## config.mk

```make
export PLATFORM = ihp-sg13g2
export DESIGN_NAME = lcd_bus_arbiter_flat
export DESIGN_NICKNAME = d
export VERILOG_FILES = /design/src/rtl/lcd_bus_arbiter_if.sv /design/src/rtl/lcd_bus_arbiter.sv /design/src/flat_wrapper.sv
export SDC_FILE = /design/constraint.sdc
export NUM_CORES = 1
export LEC_CHECK = 0
export ABC_AREA = 1
export BUFFER_PORTS_ARGS = -buffer_cell sg13g2_buf_4
export CAP_MARGIN = 20
export CORE_MARGIN = 20
export CORE_UTILIZATION = 45
export CTS_BUF_LIST = sg13g2_buf_2 sg13g2_buf_4 sg13g2_buf_8
export CTS_CLUSTER_DIAMETER = 150
export DETAILED_ROUTE_END_ITERATION = 16
export PLACE_DENSITY_LB_ADDON = 0.12
export SLEW_MARGIN = 20
export SYNTH_ARGS = -nofsm -noshare
export SYNTH_HDL_FRONTEND = slang
export SYNTH_SLANG_ARGS = --single-unit
```

## constraint.sdc

```tcl
create_clock -name Clock -period 1.5 [get_ports Clock]
set_input_delay 0.225 -clock Clock [delete_from_list [all_inputs] [get_ports Clock]]
set_output_delay 0.225 -clock Clock [all_outputs]
set_load 0.01 [all_outputs]
```

## src/rtl/lcd_bus_arbiter_if.sv

```systemverilog
// lcd_bus_arbiter_if
//   Bundles the two requester handshakes and the HD44780 bus pins that the
//   arbiter owns.
//   master modport: requester side (drives req/rs/data, observes ack/busy/LCD pins)
//   slave  modport: arbiter side (samples requests, drives ack/busy/LCD pins)
//   Signals:
//     req0/rs0/data0/ack0  port 0 (init/command writes)
//     req1/rs1/data1/ack1  port 1 (character writes)
//     busy                 arbiter is running a timed write cycle
//     LCD_RS/LCD_RW/LCD_EN/LCD_DATA  HD44780 bus
interface lcd_bus_arbiter_if;
  logic       req0;
  logic       rs0;
  logic [7:0] data0;
  logic       ack0;
  logic       req1;
  logic       rs1;
  logic [7:0] data1;
  logic       ack1;
  logic       busy;
  logic       LCD_RS;
  logic       LCD_RW;
  logic       LCD_EN;
  logic [7:0] LCD_DATA;

  modport master (
    output req0, rs0, data0, req1, rs1, data1,
    input  ack0, ack1, busy, LCD_RS, LCD_RW, LCD_EN, LCD_DATA
  );

  modport slave (
    input  req0, rs0, data0, req1, rs1, data1,
    output ack0, ack1, busy, LCD_RS, LCD_RW, LCD_EN, LCD_DATA
  );
endinterface

```

## src/rtl/lcd_bus_arbiter.sv

```systemverilog
// lcd_bus_arbiter
//   Sole owner of the HD44780 character-LCD bus. Two requesters share it
//   (port 0: init/command writes, port 1: character writes). Every grant runs
//   a timed write cycle: setup, EN pulse, hold, then an execution wait that is
//   longer for clear/home commands.
//   Ports:
//     Clock  system clock, all state on the rising edge
//     Reset  asynchronous reset, active-high
//     bus    lcd_bus_arbiter_if.slave (request handshakes, busy, LCD pins)
//   Configuration:
//     LCD_RR_ARB_EN  defined: round-robin arbitration between the two ports;
//                    undefined: fixed priority, port 0 over port 1.
module lcd_bus_arbiter #(
  parameter int SETUP_CYC    = 2,
  parameter int EN_CYC       = 12,
  parameter int HOLD_CYC     = 2,
  parameter int WAIT_CYC     = 2000,
  parameter int CLR_WAIT_CYC = 82000
) (
  input logic              Clock,
  input logic              Reset,
  lcd_bus_arbiter_if.slave bus
);

  localparam int MAX_A   = (SETUP_CYC > EN_CYC) ? SETUP_CYC : EN_CYC;
  localparam int MAX_B   = (HOLD_CYC > WAIT_CYC) ? HOLD_CYC : WAIT_CYC;
  localparam int MAX_AB  = (MAX_A > MAX_B) ? MAX_A : MAX_B;
  localparam int MAX_ALL = (MAX_AB > CLR_WAIT_CYC) ? MAX_AB : CLR_WAIT_CYC;
  localparam int CNT_W   = $clog2(MAX_ALL + 1);

  // Reload values: the counter runs N-1 down to 0, giving N cycles per state.
  localparam logic [CNT_W-1:0] SETUP_LD = CNT_W'(SETUP_CYC - 1);
  localparam logic [CNT_W-1:0] EN_LD    = CNT_W'(EN_CYC - 1);
  localparam logic [CNT_W-1:0] HOLD_LD  = CNT_W'(HOLD_CYC - 1);
  localparam logic [CNT_W-1:0] WAIT_LD  = CNT_W'(WAIT_CYC - 1);
  localparam logic [CNT_W-1:0] CLR_LD   = CNT_W'(CLR_WAIT_CYC - 1);

  typedef enum logic [2:0] {IDLE, SETUP, PULSE, HOLD, WAIT} state_t;

  state_t           state, state_next;
  logic [CNT_W-1:0] cnt, cnt_next;
  logic             lcd_rs_q, lcd_rs_next;
  logic [7:0]       lcd_data_q, lcd_data_next;
  logic             ack0_q, ack0_next;
  logic             ack1_q, ack1_next;
  logic             win1;
  logic             clr_cmd;

`ifdef LCD_RR_ARB_EN
  // Last-grant pointer; starts at 1 so port 0 wins the first contested grant.
  logic last_grant;

  always_comb begin
    win1 = bus.req1;
    if (bus.req0 && bus.req1) win1 = ~last_grant;
  end

  always_ff @(posedge Clock or posedge Reset) begin
    if (Reset) last_grant <= 1'b1;
    else if (state == IDLE && (bus.req0 || bus.req1)) last_grant <= win1;
  end
`else
  always_comb win1 = bus.req1 && !bus.req0;
`endif

  // Clear display / return home take far longer to execute on the HD44780.
  assign clr_cmd = !lcd_rs_q && (lcd_data_q[7:2] == 6'b0);

  // Next-state, counter reload and grant latching.
  always_comb begin
    state_next    = state;
    cnt_next      = (cnt != '0) ? cnt - 1'b1 : cnt;
    lcd_rs_next   = lcd_rs_q;
    lcd_data_next = lcd_data_q;
    ack0_next     = 1'b0;
    ack1_next     = 1'b0;
    case (state)
      IDLE: begin
        cnt_next = cnt;
        if (bus.req0 || bus.req1) begin
          state_next = SETUP;
          cnt_next   = SETUP_LD;
          if (win1) begin
            lcd_rs_next   = bus.rs1;
            lcd_data_next = bus.data1;
            ack1_next     = 1'b1;
          end else begin
            lcd_rs_next   = bus.rs0;
            lcd_data_next = bus.data0;
            ack0_next     = 1'b1;
          end
        end
      end
      SETUP: if (cnt == '0) begin state_next = PULSE; cnt_next = EN_LD; end
      PULSE: if (cnt == '0) begin state_next = HOLD;  cnt_next = HOLD_LD; end
      HOLD:  if (cnt == '0) begin
               state_next = WAIT;
               cnt_next   = clr_cmd ? CLR_LD : WAIT_LD;
             end
      WAIT:  if (cnt == '0) state_next = IDLE;
      default: state_next = IDLE;
    endcase
  end

  // State register; reset abandons any transfer in flight.
  always_ff @(posedge Clock or posedge Reset) begin
    if (Reset) begin
      state      <= IDLE;
      cnt        <= '0;
      lcd_rs_q   <= 1'b0;
      lcd_data_q <= 8'h00;
      ack0_q     <= 1'b0;
      ack1_q     <= 1'b0;
    end else begin
      state      <= state_next;
      cnt        <= cnt_next;
      lcd_rs_q   <= lcd_rs_next;
      lcd_data_q <= lcd_data_next;
      ack0_q     <= ack0_next;
      ack1_q     <= ack1_next;
    end
  end

  // EN is decoded from the state register so an async reset drops it at once.
  assign bus.LCD_EN   = (state == PULSE);
  assign bus.busy     = (state != IDLE);
  assign bus.LCD_RW   = 1'b0;
  assign bus.LCD_RS   = lcd_rs_q;
  assign bus.LCD_DATA = lcd_data_q;
  assign bus.ack0     = ack0_q;
  assign bus.ack1     = ack1_q;

endmodule

```

## src/flat_wrapper.sv

```systemverilog
// flat-port wrapper written by rule: the top's interface ports become plain ports
module lcd_bus_arbiter_flat 
#(
  parameter int SETUP_CYC    = 2,
  parameter int EN_CYC       = 12,
  parameter int HOLD_CYC     = 2,
  parameter int WAIT_CYC     = 2000,
  parameter int CLR_WAIT_CYC = 82000
)
  (Clock, Reset, bus_req0, bus_rs0, bus_data0, bus_req1, bus_rs1, bus_data1, bus_ack0, bus_ack1, bus_busy, bus_LCD_RS, bus_LCD_RW, bus_LCD_EN, bus_LCD_DATA);
  lcd_bus_arbiter_if bus_i ();
  input logic Clock;
  input logic Reset;
  input wire logic [$bits(bus_i.req0)-1:0] bus_req0;
  input wire logic [$bits(bus_i.rs0)-1:0] bus_rs0;
  input wire logic [$bits(bus_i.data0)-1:0] bus_data0;
  input wire logic [$bits(bus_i.req1)-1:0] bus_req1;
  input wire logic [$bits(bus_i.rs1)-1:0] bus_rs1;
  input wire logic [$bits(bus_i.data1)-1:0] bus_data1;
  output wire logic [$bits(bus_i.ack0)-1:0] bus_ack0;
  output wire logic [$bits(bus_i.ack1)-1:0] bus_ack1;
  output wire logic [$bits(bus_i.busy)-1:0] bus_busy;
  output wire logic [$bits(bus_i.LCD_RS)-1:0] bus_LCD_RS;
  output wire logic [$bits(bus_i.LCD_RW)-1:0] bus_LCD_RW;
  output wire logic [$bits(bus_i.LCD_EN)-1:0] bus_LCD_EN;
  output wire logic [$bits(bus_i.LCD_DATA)-1:0] bus_LCD_DATA;
  assign bus_i.req0 = bus_req0;
  assign bus_i.rs0 = bus_rs0;
  assign bus_i.data0 = bus_data0;
  assign bus_i.req1 = bus_req1;
  assign bus_i.rs1 = bus_rs1;
  assign bus_i.data1 = bus_data1;
  assign bus_ack0 = bus_i.ack0;
  assign bus_ack1 = bus_i.ack1;
  assign bus_busy = bus_i.busy;
  assign bus_LCD_RS = bus_i.LCD_RS;
  assign bus_LCD_RW = bus_i.LCD_RW;
  assign bus_LCD_EN = bus_i.LCD_EN;
  assign bus_LCD_DATA = bus_i.LCD_DATA;
  lcd_bus_arbiter #(.SETUP_CYC(SETUP_CYC), .EN_CYC(EN_CYC), .HOLD_CYC(HOLD_CYC), .WAIT_CYC(WAIT_CYC), .CLR_WAIT_CYC(CLR_WAIT_CYC)) u_core (.Clock(Clock), .Reset(Reset), .bus(bus_i));
endmodule
```

==> impl_metrics.env, run 1 <==
export IMPL_coreArea_mm2=0.006060
export IMPL_yosys_area_share_simple=0.2919
export IMPL_synth_compound_area_frac=0.1033
export IMPL_place_area_mm2=0.003509
export IMPL_htreeDepth=3
export IMPL_drv_fanout=0
export IMPL_initial_core_util=0.4841
export IMPL_syn_area_mm2=0.002934
export IMPL_diodes=0
export IMPL_final_util=0.6042
export IMPL_avgSynthCellArea_um2=14.97
export IMPL_nWellTaps=0
export IMPL_period_minus_slack_ps=1383
export IMPL_setup_viol=0
export IMPL_synth_cell_types=21
export IMPL_die_area_mm2=0.01458
export IMPL_firstDrtPassIters=4
export IMPL_grt_max_degree=9
export IMPL_cts_resized=0
export IMPL_worstSkewPairLatency_ps=210
export IMPL_relSlewSlack=0.8868
export IMPL_yosysWarningCount=1
export IMPL_wl_per_cell_um=20.34
export IMPL_reg2reg_depth=8
export IMPL_synth_xor_area_share=0.03958
export IMPL_worst_hold_slack_ps=174.6
export IMPL_required_ps=1590
export IMPL_yosysSeqAreaShare=0.5176
export IMPL_gr_total_overflow=0
export IMPL_cts_sinks=31
export IMPL_finClkSkew_ps=2.398
export IMPL_rows=20
export IMPL_drive_gt1_frac=0.2253
export IMPL_io_pin_count=36
export IMPL_worstSetupEndpointType="flop"
export IMPL_synth_seq_cells=31
export IMPL_drc_errors=0
export IMPL_maxCapViolations=0
export IMPL_ir_worst_vdd_mv=7.157
export IMPL_portBuffers=34
export IMPL_clock_path_buffers=2
export IMPL_vias_per_cell=5.538
export IMPL_synth_comb_area_leader="simple AND/OR/NAND/NOR gates"
export IMPL_dpl_hpwl_mm=4.203
export IMPL_final_nets=276
export IMPL_status="completed"
export IMPL_leakage_nw=175.0
export IMPL_layout_worst_path_cycle_share=0.9222
export IMPL_antenna_found_initial=0
export IMPL_antenna_left=0
export IMPL_gr_usage_all_layers=0.05413
export IMPL_root_buffer="buf_4"
export IMPL_drt_iter0_drc=22
export IMPL_reg2reg_setup_slack_ps=120
export IMPL_wirelength_mm=5.147
export IMPL_critical_path_class="reg2reg"
export IMPL_path_max_fanout=8
export IMPL_max_freq_mhz=722.9
export IMPL_min_path_type="in2reg"
export IMPL_synth_cells=196
export IMPL_r2r_end="u_core.cnt[8]"
export IMPL_vias=1401
export IMPL_cp_start_kind="flop"
export IMPL_gp_congestion=0.5646
export IMPL_rr_startpoint="u_core.state[2]"
export IMPL_synthMuxAreaShare=0
export IMPL_finalMaxSlewViolations=0
export IMPL_hp_start="bus_req0"
export IMPL_min_path_cells=3
export IMPL_final_fill_count=316
export IMPL_die_height_um=120.7
export IMPL_tns_ps=0
export IMPL_dieWidth_um=120.7
export IMPL_worstPathArrival_ps=1480
export IMPL_final_area_mm2=0.003661
export IMPL_hold_end="u_core.bus.ack0"
export IMPL_synth_net_count=218
export IMPL_grt_pass1_vias=1445
export IMPL_cts_buffers=9
export IMPL_worst_pin_slew_ps=283.8
export IMPL_grt_pass1_wl_mm=8.596
export IMPL_syn_to_final_growth_pct=24.80
export IMPL_tritoncts="built"
export IMPL_p_per_area_mw_per_mm2=853.9
export IMPL_clk_pin_slew_worst_paths_ps=40
export IMPL_finalHoldViolCount=0
==> registers in the layout (all words and copies together) (netlist names) <==
| register | flops |
|---|---|
| u_core.cnt | 17 |
| u_core.state | 3 |
| u_core.bus.ack0 | 1 |
| u_core.bus.LCD_RS | 1 |
| u_core.bus.LCD_DATA | 8 |
| u_core.bus.ack1 | 1 |
==> per-layer routing <==
metal | vias to the layer above | GRT usage | routed length [µm]
Metal3 | 26 | 0.08832 | 2248
Metal1 | 774 | - | -
Metal2 | 601 | 0.1337 | 2810
Metal4 | 0 | 0 | 89
Metal5 | - | 0 | 0
==> metrics by stage <==
step | setup slack, ps | cells | power (mW)
floorplan | 26.12 | 196 | 2.319
global placement | 125.0 | 241 | 2.697
detailed placement | 73.02 | 241 | 2.736
CTS | 64.29 | 251 | 3.142
global route | -9.805 | 253 | 3.328
finish | 116.7 | 253 | 3.127
==> worst max-delay path, stage by stage (launching register included) <==
cell	delay, ps
dfrbpq_1	200
nor2_1	110
nand2_1	170
inv_1	80
nand2_1	160
inv_1	210
buf_1	190
nand2_1	80
nand3_1	60
==> cell usage after synthesis, drive strengths merged <==
cell / number / share of area
nand2: 38 / 0.099
dfrbpq: 31 / 0.52
xor2: 2 / 0.0099
tielo: 1 / 0.0025
nand2b: 14 / 0.043
nor2b: 2 / 0.0062
o21ai: 20 / 0.062
buf: 4 / 0.0099
nor2: 27 / 0.072
nor4: 1 / 0.0037
nor3: 4 / 0.020
nand3: 12 / 0.037
a22oi: 2 / 0.0074
a21oi: 11 / 0.034
inv: 18 / 0.035
nand4: 3 / 0.011
xnor2: 6 / 0.030
==> layout make-up <==
| cell class | instances | area, µm² | share of cell area |
|---|---|---|---|
| Multi-Input combinational cell | 142 | 1276 | 0.3484 |
| Tie cell | 1 | 7.258 | 0.001982 |
| Sequential cell | 31 | 1519 | 0.4148 |
| Clock inverter | 1 | 5.443 | 0.001487 |
| Timing Repair Buffer | 51 | 620.5 | 0.1695 |
| Clock buffer | 9 | 130.6 | 0.03568 |
| Inverter | 18 | 103.4 | 0.02825 |
==> worst max-delay path by stage <==
stage | cells past startpoint | slack (ps) | end | from
after CTS | 10 | 60 | u_core.cnt[1] | u_core.cnt[1]
after floorplan | 10 | 30 | u_core.cnt[3] | u_core.cnt[1]
after global routing | 11 | -10 | u_core.cnt[3] | u_core.cnt[1]
after detailed placement | 10 | 70 | u_core.cnt[1] | u_core.cnt[1]
final | 8 | 120 | u_core.cnt[8] | u_core.state[2]
after global placement | 10 | 120 | u_core.cnt[3] | u_core.cnt[1]
==> report_power, final <==
part | total [mW] | internal [mW] | switching (mW)
combinational | 1.03 | 0.469 | 0.558
sequential | 1.70 | 1.55 | 0.150
clock | 0.400 | 0.221 | 0.179
total | 3.13 | 2.24 | 0.887
==> cells by family (layout without fill, tap and decap cells) <==
| kind of cell | count (synthesis) | after routing |
|---|---|---|
| other cells | 1 | 1 |
| buf+inv | 22 | 79 |
| flops | 31 | 31 |
| xor+xnor | 8 | 8 |
| compound gates | 33 | 33 |
| simple gates | 101 | 101 |
==> what timing repair did <==
action | in CTS | in global routing
endpoints found under the hold margin | 0 | 0
setup buffers | 0 | 2
hold buffers | 0 | 0
endpoints found under the setup margin | 0 | 15
==> layout by cell type, fill, tap and decap left out, drive strengths merged, types with 2 or more instances in the layout <==
cell | synthesis | layout
inv | 18 | 19
a21oi | 11 | 11
dfrbpq | 31 | 31
nand4 | 3 | 3
nor3 | 4 | 4
nand2b | 14 | 14
nand2 | 38 | 38
buf | 4 | 60
nand3 | 12 | 12
nor2b | 2 | 2
a22oi | 2 | 2
xnor2 | 6 | 6
o21ai | 20 | 20
nor2 | 27 | 27
xor2 | 2 | 2
Note: power is estimated with default switching activity, not from simulation.
==> inputs of run 2 (changes only) <==
- ABC_AREA: 1 -> default
- CORE_ASPECT_RATIO: default -> 0.9
- clock period: 1.5 -> 1.2 ns (I/O delays scaled with it)
==> impl_metrics.env, run 2 <==
export IMPL_cpMaxStageDelayCell="or4_2"
export IMPL_wl_per_cell_um=26.54
export IMPL_multi_input_area_mm2=0.001526
export IMPL_crit_chain="or4_2 -> buf_1 -> nor2_2 -> and4_1 -> a21o_1"
export IMPL_dpl_hpwl_mm=5.767
export IMPL_path_max_fanout=7
export IMPL_finalMaxSlewViolations=0
export IMPL_synth_cell_types=32
export IMPL_nWellTaps=0
export IMPL_gp_congestion=0.5219
export IMPL_hold_buffers=0
export IMPL_layout_worst_path_cycle_share=0.9654
export IMPL_cp_start_kind="flop"
export IMPL_yosysWarningCount=1
export IMPL_coreArea_mm2=0.006677
export IMPL_cts_buffers=9
export IMPL_syn_to_final_growth_pct=29.00
export IMPL_dp_cells=265
export IMPL_portBuffers=34
export IMPL_yosysTopAreaCell="dfrbpq_1"
export IMPL_die_height_um=119.8
export IMPL_synth_cells=199
export IMPL_critical_path_class="reg2reg"
export IMPL_dieWidth_um=128.7
export IMPL_root_buffer="buf_4"
export IMPL_finalHoldViolCount=0
export IMPL_setup_viol=0
export IMPL_cts_sinks=31
export IMPL_stdcell_count=277
export IMPL_drv_fanout=0
export IMPL_cp_slowest_stage_delay_ps=300
export IMPL_path_buf_inv=1
export IMPL_min_path_type="in2reg"
export IMPL_critPathTopFamily="simple AND/OR/NAND/NOR gates"
export IMPL_worst_pin_slew_ps=223.7
export IMPL_htreeDepth=3
export IMPL_maxCapViolations=0
export IMPL_synth_net_count=221
export IMPL_synthFlopType="dfrbpq_1"
export IMPL_required_ps=1300
export IMPL_final_fill_count=373
export IMPL_largest_register_ffs=17
export IMPL_rows=20
export IMPL_mostFrequentLayoutCell="buf_4"
export IMPL_synth_most_common_cell="dfrbpq_1"
export IMPL_relSlewSlack=0.9108
export IMPL_worstPathArrival_ps=1260
export IMPL_drive_gt1_frac=0.2274
export IMPL_clk_pin_slew_worst_paths_ps=40
export IMPL_grt_pass1_vias=1802
export IMPL_leakage_nw=181.8
export IMPL_wirelength_mm=7.352
export IMPL_synth_top_area_frac=0.4770
export IMPL_p_per_area_mw_per_mm2=489.6
export IMPL_synth_area_leaders="dfrbpq_1 (48%), o21ai_1 (6.3%), a22oi_1 (4.1%)"
export IMPL_avgSynthCellArea_um2=16.00
export IMPL_diodes=0
export IMPL_largest_register="u_core.cnt"
export IMPL_vias_per_cell=6.523
export IMPL_initial_core_util=0.4769
export IMPL_syn_area_mm2=0.003184
export IMPL_synth_seq_cells=31
export IMPL_most_common_layout_cells="buf_4 (45), buf_1 (37), dfrbpq_1 (31)"
export IMPL_worstSkewPairLatency_ps=220
export IMPL_tritoncts="built"
export IMPL_seqCellArea_mm2=0.001519
export IMPL_worst_hold_slack_ps=180.4
export IMPL_drt_iter0_drc=69
export IMPL_ir_worst_vdd_mv=7.886
export IMPL_synthTopCellsByCount="dfrbpq_1 (31), o21ai_1 (22), nand2_1 (17)"
export IMPL_vias=1807
export IMPL_antenna_left=0
export IMPL_worstSetupEndpointType="flop"
export IMPL_final_nets=300
export IMPL_gr_usage_all_layers=0.06837
export IMPL_grt_max_degree=9
export IMPL_finClkSkew_ps=2.350
export IMPL_status="completed"
export IMPL_max_freq_mhz=863.2
export IMPL_grt_pass1_wl_mm=11.44
export IMPL_yosysSeqAreaShare=0.4770
export IMPL_gr_total_overflow=0
export IMPL_clock_path_buffers=2
export IMPL_period_minus_slack_ps=1158
export IMPL_firstDrtPassIters=4
export IMPL_antenna_found_initial=0
export IMPL_io_pin_count=36
export IMPL_die_area_mm2=0.01542
export IMPL_drc_errors=0
run 2: worst reg2reg max path: cells and delay by family, from the launching register on:
| kind | cells | stage delay [ps] |
|---|---|---|
| DFF | 1 | 210 |
| AOI/OAI and AO/OA | 1 | 110 |
| and+or+nand+nor | 3 | 610 |
| buffers and inverters | 1 | 110 |
run 2: cell type report:
cell class	instances	area share
flip-flops and latches	31	0.3697
repair buffers	79	0.2094
multi-input cells	145	0.3715
clock inverters	1	0.001325
inverters	11	0.01458
tie cells	1	0.001767
clock buffers	9	0.03180
run 2: what timing repair did:
action                     CTS  global route
gates resized for setup      1             2
setup endpoints to repair    1             4
pin swaps                    0             2
setup buffers                0             2
run 2: final timing paths:
check / to / slack [ps] / cells after the start / startpoint
worst min register to register: u_core.bus.LCD_DATA[2] / 310 / 2 / u_core.bus.LCD_DATA[2]
worst max-delay path: u_core.cnt[15] / 40 / 5 / u_core.cnt[2]
max in group asynchronous: u_core.bus.ack0 / 590 / 3 / Reset
worst min-delay path: u_core.bus.LCD_DATA[6] / 180 / 3 / bus_data1[6]
min in group asynchronous: u_core.bus.LCD_DATA[5] / 330 / 2 / Reset
worst max register to register: u_core.cnt[15] / 40 / 5 / u_core.cnt[2]
run 2: cells by family (layout without fill, tap and decap cells):
group | after synthesis | after routing | synth area share
AOI/OAI and AO/OA | 48 | 48 | 0.1520
buffers and inverters | 22 | 100 | 0.05072
DFF | 31 | 31 | 0.4770
muxes | 4 | 4 | 0.02280
other | 1 | 1 | 0.002280
and+or+nand+nor | 93 | 93 | 0.2952
run 2: metrics by stage:
stage / worst slack (ps) / area (µm²) / setup TNS [ps] / total power, mW / utilization
floorplan: 112.6 / 3184 / 0 / 1.426 / -
global placement: 60.12 / 3928 / 0 / 1.509 / 0.5883
detailed placement: 48.60 / 3928 / 0 / 1.514 / 0.5883
CTS: 30.29 / 4072 / 0 / 2.033 / 0.6098
global route: -3.343 / 4108 / -3.343 / 2.089 / 0.6152
finish: 41.51 / 4108 / 0 / 2.011 / 0.6152
run 2: metal layers:
metal | wire length (µm) | global-route usage | vias up
Metal2 | 3919 | 0.1789 | 835
Metal5 | 0 | 0 | -
Metal3 | 3152 | 0.1034 | 68
Metal4 | 280 | 0 | 0
Metal1 | - | - | 904
run 2: report_power, final:
part	switching [mW]	internal, mW
logic	0.0541	0.0713
registers	0.0106	1.36
clock network	0.234	0.276
total	0.299	1.71
==> inputs of run 3 (changes only) <==
- BUFFER_PORTS_ARGS: -buffer_cell sg13g2_buf_4 -> -buffer_cell sg13g2_buf_2
- RECOVER_POWER: default -> 100
==> impl_metrics.env, run 3 (synthesized netlist as in run 2, its figures left out) <==
export IMPL_status="completed"
export IMPL_tns_ps=0
export IMPL_path_buf_inv=1
export IMPL_dieWidth_um=128.7
export IMPL_gr_total_overflow=0
export IMPL_cts_buffers=9
export IMPL_clkPwrFrac=0.261
export IMPL_worstPathArrival_ps=1280
export IMPL_place_area_mm2=0.003732
export IMPL_finalHoldViolCount=0
export IMPL_switching_share=0.1530
export IMPL_rsz0062_at_grt="yes"
export IMPL_final_fill_count=399
export IMPL_critPathTopFamily="simple AND/OR/NAND/NOR gates"
export IMPL_drt_iter0_drc=80
export IMPL_p_sw_mw=0.3035
export IMPL_rr_startpoint="u_core.cnt[2]"
export IMPL_min_path_type="in2reg"
export IMPL_most_common_layout_cells="buf_1 (45), dfrbpq_1 (31), buf_2 (27)"
export IMPL_layout_worst_path_cycle_share=0.9728
export IMPL_final_area_mm2=0.003885
export IMPL_initial_core_util=0.4769
export IMPL_grt_pass1_vias=1788
export IMPL_stdcell_count=273
export IMPL_power_internal_mw=1.681
export IMPL_required_ps=1310
export IMPL_path_max_fanout=6
export IMPL_fin_ws_ps=32.64
export IMPL_cts_sinks=31
export IMPL_grt_max_degree=9
export IMPL_period_minus_slack_ps=1167
export IMPL_worst_pin_slew_ps=248.6
export IMPL_wl_per_cell_um=25.18
export IMPL_p_per_area_mw_per_mm2=510.9
export IMPL_power_total_mw=1.985
export IMPL_crit_chain="or4_2 -> buf_1 -> nor3_1 -> a221oi_1 -> a21o_1"
export IMPL_grt_pass1_wl_mm=10.84
export IMPL_largest_register_ffs=17
export IMPL_cp_slowest_stage_delay_ps=310
export IMPL_dpl_hpwl_mm=5.436
export IMPL_cp_start_kind="flop"
export IMPL_dp_cells=261
export IMPL_multi_input_area_mm2=0.001519
export IMPL_relSlewSlack=0.9009
export IMPL_seq_power_share=0.692
export IMPL_reg2reg_setup_slack_ps=30
export IMPL_io_pin_count=36
export IMPL_critical_path_class="reg2reg"
export IMPL_vias=1711
export IMPL_gr_usage_all_layers=0.06509
export IMPL_worstSetupEndpointType="flop"
export IMPL_rows=20
export IMPL_maxCapViolations=0
export IMPL_coreArea_mm2=0.006677
export IMPL_final_nets=296
export IMPL_diodes=0
export IMPL_place_ws_ps=27.63
export IMPL_drc_errors=0
export IMPL_finalMaxSlewViolations=0
export IMPL_hp_start="bus_data1[4]"
export IMPL_portBuffers=34
export IMPL_wirelength_mm=6.875
export IMPL_antenna_found_initial=0
export IMPL_hold_end="u_core.bus.LCD_DATA[4]"
export IMPL_clk_pin_slew_worst_paths_ps=40
export IMPL_leakage_nw=188.1
export IMPL_syn_to_final_growth_pct=21.99
export IMPL_clock_path_buffers=2
export IMPL_ir_worst_vdd_mv=4.787
export IMPL_drive_gt1_frac=0.1868
export IMPL_largest_register="u_core.cnt"
export IMPL_root_buffer="buf_4"
export IMPL_reg2reg_depth=5
export IMPL_mostFrequentLayoutCell="buf_1"
export IMPL_seqCellArea_mm2=0.001519
export IMPL_die_area_mm2=0.01542
export IMPL_vias_per_cell=6.267
export IMPL_firstDrtPassIters=4
export IMPL_nWellTaps=0
export IMPL_worstSkewPairLatency_ps=230
export IMPL_gp_congestion=0.5285
export IMPL_combPwrFrac=0.046
export IMPL_finClkSkew_ps=5.623
export IMPL_antenna_left=0
export IMPL_htreeDepth=3
export IMPL_cpMaxStageDelayCell="or4_2"
export IMPL_drv_fanout=0
export IMPL_r2r_end="u_core.cnt[15]"
export IMPL_setup_viol=0
export IMPL_min_path_cells=3
export IMPL_die_height_um=119.8
export IMPL_max_freq_mhz=856.6
export IMPL_tritoncts="built"
==> run 3: layout make-up <==
class                      count  share of cell area
clock inverter                 1            0.001401
multi-input combinational    145              0.3909
timing repair buffer          75              0.1653
sequential                    31              0.3909
tie                            1            0.001868
inverter                      11             0.01588
clock buffer                   9             0.03363
==> run 3: repair_timing <==
| item | in CTS | in global routing |
|---|---|---|
| pin swaps | 0 | 1 |
| hold buffers | 0 | 0 |
| resized for setup | 1 | 2 |
| setup endpoints to repair | 1 | 6 |
| endpoints found under the hold margin | 0 | 0 |
| setup buffers | 0 | 2 |
==> run 3: per-layer routing <==
metal   global-route usage  up-vias  wire length [µm]  part of all wire
Metal5                   0        -                 0                 0
Metal4                   0        0                95             0.014
Metal3              0.1053       32              3020              0.44
Metal2              0.1614      777              3759              0.55
Metal1                   -      902                 -                 -
==> run 3: power groups by stage <==
stage	registers, mW	clock network, mW	logic (mW)
finish	1.37	0.519	0.0914
global route	1.37	0.575	0.103
CTS	1.37	0.537	0.0974
detailed placement	1.39	0	0.0968
global placement	1.39	0	0.0937
floorplan	1.39	0	0.0360
==> run 3: worst max-delay path by stage <==
stage | from | endpoint | slack (ps) | cells after the start
3_5_place_dp | u_core.cnt[6] | u_core.state[1] | 30 | 5
3_3_place_gp | u_core.cnt[0] | u_core.cnt[14] | 90 | 4
6_report | u_core.cnt[2] | u_core.cnt[15] | 30 | 5
4_1_cts | u_core.cnt[6] | u_core.state[1] | 10 | 5
5_1_grt | u_core.cnt[2] | u_core.cnt[15] | -10 | 5
2_1_floorplan | u_core.cnt[1] | u_core.cnt[14] | 110 | 5
==> run 3: worst min-delay path, cell delays in order <==
cell     delay [ps]
buf_2            60
a22oi_1          70
o21ai_1          60
==> run 3: through the flow <==
stage	utilization	hold slack (ps)
after CTS	0.5796	159.5
final	0.5818	168.3
after floorplan	-	287.7
after global routing	0.5818	162.1
after detailed placement	0.5590	289.7
after global placement	0.5590	279.9
